`src/rtl/hd_fifo.sv`:
```
// hd_fifo: elastic valid/ready buffer of DEPTH entries between two datapath stages.
// Optional same-cycle bypass when idle is enabled by defining HD_FIFO_BYPASS_EN.
module hd_fifo #(
  parameter int DATA_WIDTH = 16,
  parameter int DEPTH      = 4
) (
  input  logic                      clk,
  input  logic                      rst,
  input  logic                      in_valid,
  output logic                      in_ready,
  input  logic [DATA_WIDTH-1:0]     in_data,
  output logic                      out_valid,
  input  logic                      out_ready,
  output logic [DATA_WIDTH-1:0]     out_data,
  output logic [$clog2(DEPTH):0]    count
);

  localparam int AW = $clog2(DEPTH);
  localparam logic [AW:0] FULL_COUNT = (AW+1)'(DEPTH);

  logic [DATA_WIDTH-1:0] mem_q [DEPTH];
  logic [AW-1:0]         wrPtr_q, wrPtr_d;
  logic [AW-1:0]         rdPtr_q, rdPtr_d;
  logic [AW:0]           count_q, count_d;
  logic                  fifoEmpty;
  logic                  pushEn;
  logic                  popEn;
  logic                  bypassEn;

  assign fifoEmpty = (count_q == '0);

  // in_ready comes from registered occupancy only, so a pop never frees a slot in the same cycle
  assign in_ready = (count_q != FULL_COUNT);
  assign count    = count_q;

`ifdef HD_FIFO_BYPASS_EN
  assign bypassEn  = fifoEmpty && in_valid && out_ready;
  assign out_valid = !fifoEmpty || in_valid;
  assign out_data  = !fifoEmpty ? mem_q[rdPtr_q] :
                     (in_valid ? in_data : '0);
`else
  assign bypassEn  = 1'b0;
  assign out_valid = !fifoEmpty;
  assign out_data  = !fifoEmpty ? mem_q[rdPtr_q] : '0;
`endif

  // Decide the transfers for this edge and the resulting pointer/occupancy values
  always_comb begin
    pushEn  = in_valid && in_ready && !bypassEn;
    popEn   = !fifoEmpty && out_ready;
    wrPtr_d = wrPtr_q;
    rdPtr_d = rdPtr_q;
    count_d = count_q;
    if (pushEn) begin
      wrPtr_d = wrPtr_q + 1'b1;
    end
    if (popEn) begin
      rdPtr_d = rdPtr_q + 1'b1;
    end
    case ({pushEn, popEn})
      2'b10:   count_d = count_q + 1'b1;
      2'b01:   count_d = count_q - 1'b1;
      default: count_d = count_q;
    endcase
  end

  // Pointer and occupancy registers, cleared immediately by reset
  always_ff @(posedge clk or posedge rst) begin
    if (rst) begin
      wrPtr_q <= '0;
      rdPtr_q <= '0;
      count_q <= '0;
    end else begin
      wrPtr_q <= wrPtr_d;
      rdPtr_q <= rdPtr_d;
      count_q <= count_d;
    end
  end

  // Storage array is written on push only and deliberately left out of reset
  always_ff @(posedge clk) begin
    if (pushEn) begin
      mem_q[wrPtr_q] <= in_data;
    end
  end

endmodule

```
`config.mk`:
```
export PLATFORM = asap7
export DESIGN_NAME = hd_fifo
export DESIGN_NICKNAME = d
export VERILOG_FILES = /design/src/rtl/hd_fifo.sv
export SDC_FILE = /design/constraint.sdc
export NUM_CORES = 1
export LEC_CHECK = 0
export ABC_AREA = 1
export BUFFER_PORTS_ARGS = -buffer_cell BUFx2_ASAP7_75t_R
export CORE_ASPECT_RATIO = 1.75
export CORE_MARGIN = 1.5
export CORE_UTILIZATION = 60
export CORNER = TC
export DETAILED_ROUTE_END_ITERATION = 7
export HOLD_SLACK_MARGIN = 8.0
export PLACE_DENSITY = 0.83
export SYNTH_ARGS = -nofsm -noshare
export SYNTH_HDL_FRONTEND = slang
export SYNTH_SLANG_ARGS = --single-unit
```
`constraint.sdc`:
```
# times in ps, capacitances in fF
create_clock -name clk -period 720 [get_ports clk]
set_input_delay 72 -clock clk [delete_from_list [all_inputs] [get_ports clk]]
set_output_delay 72 -clock clk [all_outputs]
set_load 0.5 [all_outputs]
```
`asap7_excerpts/config.mk`:
```
# From asap7/config.mk (excerpt)
# A value set with ?= is a default, which the design's own settings replace.
export DONT_USE_CELLS          = *x1p*_ASAP7* *xp*_ASAP7*
export DONT_USE_CELLS          += SDF* ICG*
export IO_PLACER_H             ?= M4
export IO_PLACER_V             ?= M5
export MIN_ROUTING_LAYER       ?= M2
export MIN_CLK_ROUTING_LAYER   ?= M4
export MAX_ROUTING_LAYER       ?= M7
```
`asap7_excerpts/tech.lef`:
```
# From asap7/lef/asap7_tech_1x_201209.lef (excerpt)
LAYER M2
  TYPE ROUTING ;
  DIRECTION HORIZONTAL ;
  WIDTH 0.018 ;
  PITCH 0.045 0.036 ;
END M2
LAYER M3
  TYPE ROUTING ;
  DIRECTION VERTICAL ;
  PITCH 0.036 ;
  WIDTH 0.018 ;
END M3
LAYER M4
  TYPE ROUTING ;
  DIRECTION HORIZONTAL ;
  PITCH 0.048 ;
  WIDTH 0.024 ;
END M4
LAYER M5
  TYPE ROUTING ;
  DIRECTION VERTICAL ;
  PITCH 0.048 ;
  WIDTH 0.024 ;
END M5
LAYER M6
  TYPE ROUTING ;
  DIRECTION HORIZONTAL ;
  PITCH 0.064 ;
  WIDTH 0.032 ;
END M6
LAYER M7
  TYPE ROUTING ;
  DIRECTION VERTICAL ;
  PITCH 0.064 ;
  WIDTH 0.032 ;
  TYPE ROUTING ;
  DIRECTION VERTICAL ;
END M7
# From asap7/lef/asap7sc7p5t_28_R_1x_220121a.lef (excerpt)
SITE asap7sc7p5t
  CLASS CORE ;
  SIZE 0.054 BY 0.270 ;
END asap7sc7p5t
```
`asap7_excerpts/setRC.tcl`:
```
# From asap7/setRC.tcl (excerpt)
# kohm/um and fF/um, for estimates until the routed wires are extracted.
set_layer_rc -layer M2 -resistance 4.62311E-02 -capacitance 1.84542E-01
set_layer_rc -layer M3 -resistance 3.63251E-02 -capacitance 1.53955E-01
set_layer_rc -layer M4 -resistance 2.03083E-02 -capacitance 1.89434E-01
set_layer_rc -layer M5 -resistance 1.93005E-02 -capacitance 1.71593E-01
set_layer_rc -layer M6 -resistance 1.18619E-02 -capacitance 1.76146E-01
set_layer_rc -layer M7 -resistance 1.25311E-02 -capacitance 1.47030E-01
set_wire_rc -signal -resistance 3.23151E-02 -capacitance 1.73323E-01
set_wire_rc -clock -resistance 5.13971E-02 -capacitance 1.44549E-01
```
`asap7_excerpts/cells.lib`:
```
/* Parts of the Liberty data used for synthesis and timing (excerpt, values as in the source).
   Cells: for some kinds of gate, the type with the most total area after synthesis. It also covers
   part of the worst setup path after layout. Delay tables are given for some arcs of that path, cut
   to the rows and columns near its slews and loads. Of an arc's conditions, only those that set its
   delay on the path are kept. Units and nominal conditions, the same in each file, are given once.
   Other cells, attributes and tables are omitted. */
/* asap7/lib/NLDM/asap7sc7p5t_AO_RVT_TT_nldm_211120.lib.gz */
library (asap7sc7p5t_AO_RVT_TT_nldm_211120) {
  delay_model : table_lookup;
  capacitive_load_unit (1,ff);
  leakage_power_unit : "1pW";
  time_unit : "1ps";
  voltage_unit : "1V";
  nom_temperature : 25;
  nom_voltage : 0.7;
  operating_conditions (PVT_0P7V_25C) {
    process : 1;
    temperature : 25;
    voltage : 0.7;
  }
  lu_table_template (delay_template_7x7_x1) {
    variable_1 : input_net_transition;
    variable_2 : total_output_net_capacitance;
  }
  cell (AO21x1_ASAP7_75t_R) {
    area : 0.08748;
    leakage_power () {
      value : 121.333;
    }
    pin (Y) {
      direction : output;
      function : "(A1 * A2) + (B)";
      timing () {
        related_pin : "B";
        timing_sense : positive_unate;
        timing_type : combinational;
        when : "(!A1 * A2)";
        cell_fall (delay_template_7x7_x1) {
          index_1 ("10, 20, 40, 80, 160");
          index_2 ("0.72, 1.44, 2.88, 5.76");
          values ( \
            "22.0584, 25.1099, 30.3734, 40.0511", \
            "24.6174, 27.6486, 32.9208, 42.6057", \
            "28.9417, 32.0751, 37.433, 47.1668", \
            "35.149, 38.4277, 43.9538, 53.8348", \
            "44.1108, 47.6239, 53.3742, 63.4855" \
          );
        }
      }
    }
    pin (A1) {
      direction : input;
      capacitance : 0.556025;
    }
    pin (A2) {
      direction : input;
      capacitance : 0.57002;
    }
    pin (B) {
      direction : input;
      capacitance : 0.570737;
    }
  }
}
/* asap7/lib/NLDM/asap7sc7p5t_INVBUF_RVT_TT_nldm_220122.lib.gz */
library (asap7sc7p5t_INVBUF_RVT_TT_nldm_211120) {
  lu_table_template (delay_template_7x7_x1) {
    variable_1 : input_net_transition;
    variable_2 : total_output_net_capacitance;
  }
  cell (BUFx2_ASAP7_75t_R) {
    area : 0.0729;
    pin (Y) {
      direction : output;
      function : "A";
      timing () {
        related_pin : "A";
        timing_sense : positive_unate;
        timing_type : combinational;
        cell_rise (delay_template_7x7_x1) {
          index_1 ("20, 40, 80");
          index_2 ("1.44, 2.88");
          values ( \
            "22.2077, 25.515", \
            "27.6291, 31.04", \
            "34.9755, 38.488" \
          );
        }
      }
    }
    pin (A) {
      direction : input;
      capacitance : 0.534279;
    }
  }
  cell (INVx1_ASAP7_75t_R) {
    area : 0.04374;
    leakage_power () {
      value : 51.1588;
    }
    pin (Y) {
      direction : output;
      function : "!A";
      timing () {
        related_pin : "A";
        timing_sense : negative_unate;
        timing_type : combinational;
        cell_fall (delay_template_7x7_x1) {
          index_1 ("40, 80, 160, 320");
          index_2 ("5.76, 11.52, 23.04, 46.08");
          values ( \
            "35.049, 53.655, 90.7296, 165.181", \
            "47.1425, 68.0362, 105.158, 179.514", \
            "63.7283, 92.1292, 134.491, 208.906", \
            "85.3283, 124.678, 182.428, 267.697" \
          );
        }
      }
    }
    pin (A) {
      direction : input;
      capacitance : 0.619928;
    }
  }
}
/* asap7/lib/NLDM/asap7sc7p5t_OA_RVT_TT_nldm_211120.lib.gz */
library (asap7sc7p5t_OA_RVT_TT_nldm_211120) {
  cell (OAI21x1_ASAP7_75t_R) {
    area : 0.11664;
    leakage_power () {
      value : 140.085;
    }
    pin (Y) {
      direction : output;
      function : "(!A1 * !A2) + (!B)";
    }
    pin (A1) {
      direction : input;
      capacitance : 1.1124;
    }
    pin (A2) {
      direction : input;
      capacitance : 0.952497;
    }
    pin (B) {
      direction : input;
      capacitance : 1.25069;
    }
  }
}
/* asap7/lib/NLDM/asap7sc7p5t_SEQ_RVT_TT_nldm_220123.lib */
library (asap7sc7p5t_SEQ_RVT_TT_nldm_220123) {
  lu_table_template (delay_template_7x7) {
    variable_1 : input_net_transition;
    variable_2 : total_output_net_capacitance;
  }
  cell (DFFASRHQNx1_ASAP7_75t_R) {
    area : 0.37908;
    pin (QN) {
      direction : output;
      function : "IQN";
      timing () {
        related_pin : "CLK";
        timing_sense : non_unate;
        timing_type : rising_edge;
        cell_rise (delay_template_7x7) {
          index_1 ("10, 20, 40");
          index_2 ("11.52, 23.04");
          values ( \
            "105.117, 151.12", \
            "108.496, 154.343", \
            "114.05, 160.054" \
          );
        }
      }
    }
    pin (CLK) {
      direction : input;
      capacitance : 0.462899;
    }
    pin (D) {
      direction : input;
      capacitance : 0.561679;
    }
    pin (RESETN) {
      direction : input;
      capacitance : 0.73979;
    }
    pin (SETN) {
      direction : input;
      capacitance : 1.07945;
    }
    ff (IQN,IQNN) {
      clear : "!SETN";
      clocked_on : "CLK";
      next_state : "!D";
      preset : "!RESETN";
    }
  }
  cell (DFFHQNx1_ASAP7_75t_R) {
    area : 0.2916;
    leakage_power () {
      value : 229.737;
    }
    pin (QN) {
      direction : output;
      function : "IQN";
    }
    pin (CLK) {
      direction : input;
      capacitance : 0.474736;
    }
    pin (D) {
      direction : input;
      capacitance : 0.558822;
    }
    ff (IQN,IQNN) {
      clocked_on : "CLK";
      next_state : "!D";
    }
  }
}
/* asap7/lib/NLDM/asap7sc7p5t_SIMPLE_RVT_TT_nldm_211120.lib.gz */
library (asap7sc7p5t_SIMPLE_RVT_TT_nldm_211120) {
  cell (NOR2x1_ASAP7_75t_R) {
    area : 0.08748;
    leakage_power () {
      value : 82.0628;
    }
    pin (Y) {
      direction : output;
      function : "(!A * !B)";
    }
    pin (A) {
      direction : input;
      capacitance : 1.00136;
    }
    pin (B) {
      direction : input;
      capacitance : 1.01718;
    }
  }
}
```
[Word level (Yosys, flattened, before mapping)]
Memories as Yosys holds them, arrays and structs flattened.
Cells that the tools add are included.
Widths: inputs -> output; s select.
Operators by class
  add/sub/neg operators: 4
  eq/ne operators: 3
  reduce and logical (&&, ||, !) cells: 5
  muxes and demuxes: 4
Operators by type and width (number)
  $mux 16: 1
  $pmux 3 s2: 1
  $add 2x1->2 const B: 2
  $add 3x1->3 const B: 1
  $logic_not 3->1: 1
  $ne 3x3->1 const B: 1
  $sub 3x1->3 const B: 1
  $eq 2x1->1 const B: 1
  $eq 2x2->1 const B: 1
  $logic_and 1x1->1: 2
  $mux 1: 2
  $reduce_bool 2->1: 1
  $logic_not 1->1: 1
Word-level totals
  input port bits: 20
  logic and storage cells: 20
  output and inout port bits: 21
  bits in writable memories: 64
  memories: 1
  register bits after elaboration: 7
Memories
  mem_q: words 4, bits a word 16, rd ports 1, clocked after Yosys merged registers in 0, wr ports 1, RTL line 21  | logic [DATA_WIDTH-1:0] mem_q [DEPTH];

[Depth between registers and ports, before layout]
  depth after elaboration: 5
  depth in mapped cells: 7
  mapped depth without buffers: 5

[Worst setup path before layout]
No wires, ideal clock.
  path type: register -> output
  start: reg count_q[0] (netlist: count[0])
  end: out out_data[10]
  arrival time: 207.4 ps
  stages on the path, launching flop included: 5
  buffers on the path: 1
  data required time: 648.0 ps
  slack: 440.6 ps
  cells stage by stage: DFFASRHQNx1 -> NAND2x2 -> NOR2x1 -> BUFx2 -> AOI21x1
On the way
  cells in the longest elaborated chain, start to end: 2
RTL lines
  from (decl): RTL line 24  | logic [AW:0] count_q, count_d;
  from (signal assigned): RTL line 76  | count_q <= count_d;
  $logic_not 3->1: RTL line 30  | assign fifoEmpty = (count_q == '0);
  $mux 16: RTL line 44  | assign out_data = !fifoEmpty ? mem_q[rdPtr_q] : '0;
  to (decl): RTL line 14  | output logic [DATA_WIDTH-1:0] out_data,
Every way passes these cells.

[Final worst setup path]
  start: reg rdPtr_q[0]
  end: out out_data[2]
On the way
  cells in the longest elaborated chain, start to end: 2
RTL lines
  from (decl): RTL line 23  | logic [AW-1:0] rdPtr_q, rdPtr_d;
  from (signal assigned): RTL line 75  | rdPtr_q <= rdPtr_d;
  $mem_v2 4x16
  $mux 16: RTL line 44
Every way passes these cells.

[The excerpt's cells in the synthesized netlist]
Cells by type
  DFFHQNx1: number 64, area of all instances 18.662 um^2
  OAI21x1: number 84, area of all instances 9.798 um^2
  AO21x1: number 97, area of all instances 8.486 um^2
  DFFASRHQNx1: number 7, area of all instances 2.654 um^2
  INVx1: number 57, area of all instances 2.493 um^2
  NOR2x1: number 21, area of all instances 1.837 um^2
  BUFx2: number 19, area of all instances 1.385 um^2
  types not in the excerpt (13): number 50, area of all instances 5.832 um^2
  all cells: number 399, area of all instances 51.147 um^2

[Slew, load and delay along the final worst setup path]
Loads are pin plus wire capacitance. Wire resistance can move a delay away from a plain table lookup.
Launch
  path type: register -> output
  clock arrival at the launching flip-flop: 61.1 ps
Arc by arc
  DFFASRHQNx1: arc CLK -> QN, edges rise -> rise, wire delay to the input 0.0 ps, input transition 19.8 ps, fanout 19, load capacitance 15.67 fF, cell delay 123.9 ps, arrival at the output 185.0 ps
  INVx1: arc A -> Y, edges rise -> fall, wire delay to the input 2.7 ps, input transition 153.3 ps, fanout 16, load capacitance 13.66 fF, cell delay 97.2 ps, arrival at the output 285.0 ps
  AO21x1: arc B -> Y, edges fall -> fall, wire delay to the input 0.8 ps, input transition 124.4 ps, fanout 1, load capacitance 0.75 fF, cell delay 40.2 ps, arrival at the output 326.0 ps
  AO21x1: arc B -> Y, edges fall -> fall, wire delay to the input 0.1 ps, input transition 12.4 ps, fanout 1, load capacitance 1.62 fF, cell delay 26.3 ps, arrival at the output 352.4 ps
  AOI21x1: arc A1 -> Y, edges fall -> rise, wire delay to the input 0.3 ps, input transition 17.0 ps, fanout 1, load capacitance 0.90 fF, cell delay 13.3 ps, arrival at the output 365.9 ps
  BUFx2: arc A -> Y, edges rise -> rise, wire delay to the input 0.1 ps, input transition 41.9 ps, fanout 1, load capacitance 0.84 fF, cell delay 26.6 ps, arrival at the output 392.6 ps
End of the path
  arrival time: 392.7 ps
  data required time: 648.0 ps
  slack: 255.3 ps

==> summary.md <==
| Metric | Value |
|---|---|
| Status | complete, no violations |
| CP required | 648 ps |
| Max-Cap Viols | 0 |
| Root buf cell | BUFx4 |
| Number of global-route vias before repair | 3282 |
| Synth Cell Area | 51.1 um2 |
| FMAX | 2150 MHz |
| Initial core utilization | 61.8% |
| First-pass GRT wire length | 1.57 mm |
| Largest net degree at the start of global routing | 40 |
| WL M2 | 336 um |
| GRT Util Overall | 8.14% |
| WL/cell | 1.84 um |
| Slew Viols, Final | 0 |
| Skew final | 2.77 ps |
| Final GP Congestion | 0.525 |
| CTS resizes | 0 |
| Pwr dens | 12400 mW/mm2 |
| Tot Pwr | 695 uW |
| Die area | 152 um2 |
| TritonCTS buffer count | 9 |
| Yosys reg bits | 71 |
| Avg Cell Area, Syn | 0.128 um2 |
| CP endpoint kind | output pin |
| R2r setup slk | 313 ps |
| CP Data Arrival Time | 393 ps |
| RSZ-0062 raised after global routing | no |
| WL M4 | 78 um |
| WL M3 | 519 um |
| Final Non-Filler Cells | 525 |
| Rows | 44 |
| H-tree Lvls | 3 |
| Die W | 9.98 um |
| Final Core Density | 67.9% |
| ANT nets after route | 0 |
| Die Ht | 15.2 um |
| Pre-antenna DRT Iters | 2 |
| Fin crit share | 64.5% |
| FF-to-FF End | mem_q[1][14] |
| Setup TNS | 0 ps |
| Yosys top cell by area | DFFHQNx1 |
| Grt total ovfl | 0 |
| R2R cell count | 7 |
| # nets final | 452 |
| Top cell type's share of synthesized area | 36.5% |
| Synth Warn # | 1 |
| First DRT Iteration DRCs | 73 |
| Routed vias/inst | 6.69 |
| Detailed Place HPWL | 673 um |
| # Post-CTS Setup Buffers | 0 |
| Share of cells above drive strength 1 | 16.5% |
| Setup Crit Path Kind | flip-flop to output pin |
| Core area | 82.8 um2 |
| Final WL | 967 um |
| N_diodes | 0 |
| Synthesis-to-finish area growth | 9.83% |
| Pleak | 0.0401 uW |
| Synth Instances | 399 |
| CTS tree | done |
| Clock Tree Buf Depth | 2 |
| Reg2reg start | count[1] |
| Yosys cell types | 20 |
| I/O Pins | 41 |
| Clock transition at the registers of the reported paths | 20 ps |
| Drt drc | 0 |
| Hold buffers post-CTS | 0 |
| Slack of the critical path | 255 ps |
| Placed Cells | 509 |
| # setup viols final | 0 |
| Relative slew slack | 32.8% |
| HP Class | input pin to async pin |
| Ranking of synthesized cells by area | DFFHQNx1 36%, OAI21x1 19%, AO21x1 17% |
| Peak VDD IR | 0.00273 V |
| Number of port buffers | 40 |
| Clk sinks | 71 |
| Final hold violations | 0 |
| Post-synthesis sequential area ratio | 41.7% |
| Startpoint Class | flip-flop |
| Post-Place Worst Slack | 321 ps |
| Max FO, Critical Path | 19 |
| Final critical-path required period | 465 ps |
| Least-Margin Pin Slew | 215 ps |
| Via count | 3514 |
| Clock Latency Late Sink | 61 ps |
-- cell usage in the layout (no fill, tap or decap), drive strengths merged --
cell       count
BUF           60
DFFHQN        64
OAI21         84
AND2           2
TIEHI          7
AOI21         18
NOR2          21
OR3            2
DFFASRHQN      7
AO21          97
XOR2           6
AND4           1
OAI22          1
NAND2          8
INV           59
-- synth_stat cells (all sizes together) --
| cell type | count |
|---|---|
| OR3 | 2 |
| DFFHQN | 64 |
| AND4 | 1 |
| TIEHI | 1 |
| AO21 | 97 |
| XOR2 | 6 |
| INV | 59 |
| AOI21 | 18 |
| OAI22 | 1 |
| AND2 | 2 |
| NOR2 | 21 |
| DFFASRHQN | 7 |
| NAND2 | 8 |
| BUF | 28 |
| OAI21 | 84 |
-- power by group --
part	switching, uW	internal (uW)	leakage [uW]
combinational	194	163	0.0224
sequential	42.9	223	0.0159
clock	38.0	34.2	0.00169
-- metal layers --
metal / track usage (%) / share of wire, %
M2: 16.0 / 35
M3: 18.1 / 54
M4: 2.03 / 8.1
M5: 3.02 / 3.4
M6: 0 / 0
M7: 0 / 0
-- worst max-delay path by stage --
stage          startpoint      endpoint  slack [ps]
3_3_place_gp   rdPtr_q[0]   out_data[2]         327
2_1_floorplan    count[0]  out_data[10]         441
5_1_grt        rdPtr_q[0]   out_data[2]         244
3_5_place_dp     count[1]  mem_q[1][14]         321
6_report       rdPtr_q[0]   out_data[2]         255
4_1_cts        rdPtr_q[0]   out_data[2]         257
-- worst max-delay path, cell delays in order, from the launching register on --
cell         delay [ps]
DFFASRHQNx1         124
INVx1                97
AO21x1               40
AO21x1               26
AOI21x1              13
BUFx2                27
-- cell families (layout without fill, tap and decap cells) --
| group | Yosys count | count (layout) | synth area share, % |
|---|---|---|---|
| compound gates | 200 | 200 | 40.1 |
| buf+inv | 87 | 119 | 10.1 |
| flops | 71 | 71 | 41.7 |
| simple gates | 34 | 34 | 6.07 |
| xor+xnor | 6 | 6 | 1.88 |
| other cells | 1 | 7 | 0.0855 |
-- flip-flops by register name, summed over array words and instances, names as in the netlist --
name and flops:
wrPtr_q 2, mem_q 64, count 3, rdPtr_q 2
-- per-stage QoR --
step                      area [um2]  hold slack [ps]
final                           56.2             16.4
after global routing            56.2             15.5
after CTS                       56.2             15.5
after detailed placement        54.7             62.1
after global placement          54.7             61.2
after floorplan                 51.4             60.4
-- cell type report --
| type | instances | area, um2 |
|---|---|---|
| inverter | 59 | 2.61 |
| multi-input combinational | 240 | 24.6 |
| sequential | 71 | 21.3 |
| timing repair buffer | 44 | 3.27 |
| fill | 440 | 26.6 |
| tie | 7 | 0.306 |
| clock buffer | 16 | 1.52 |
| tap | 88 | 2.57 |
No activity file was read; power rests on OpenSTA's default activity.
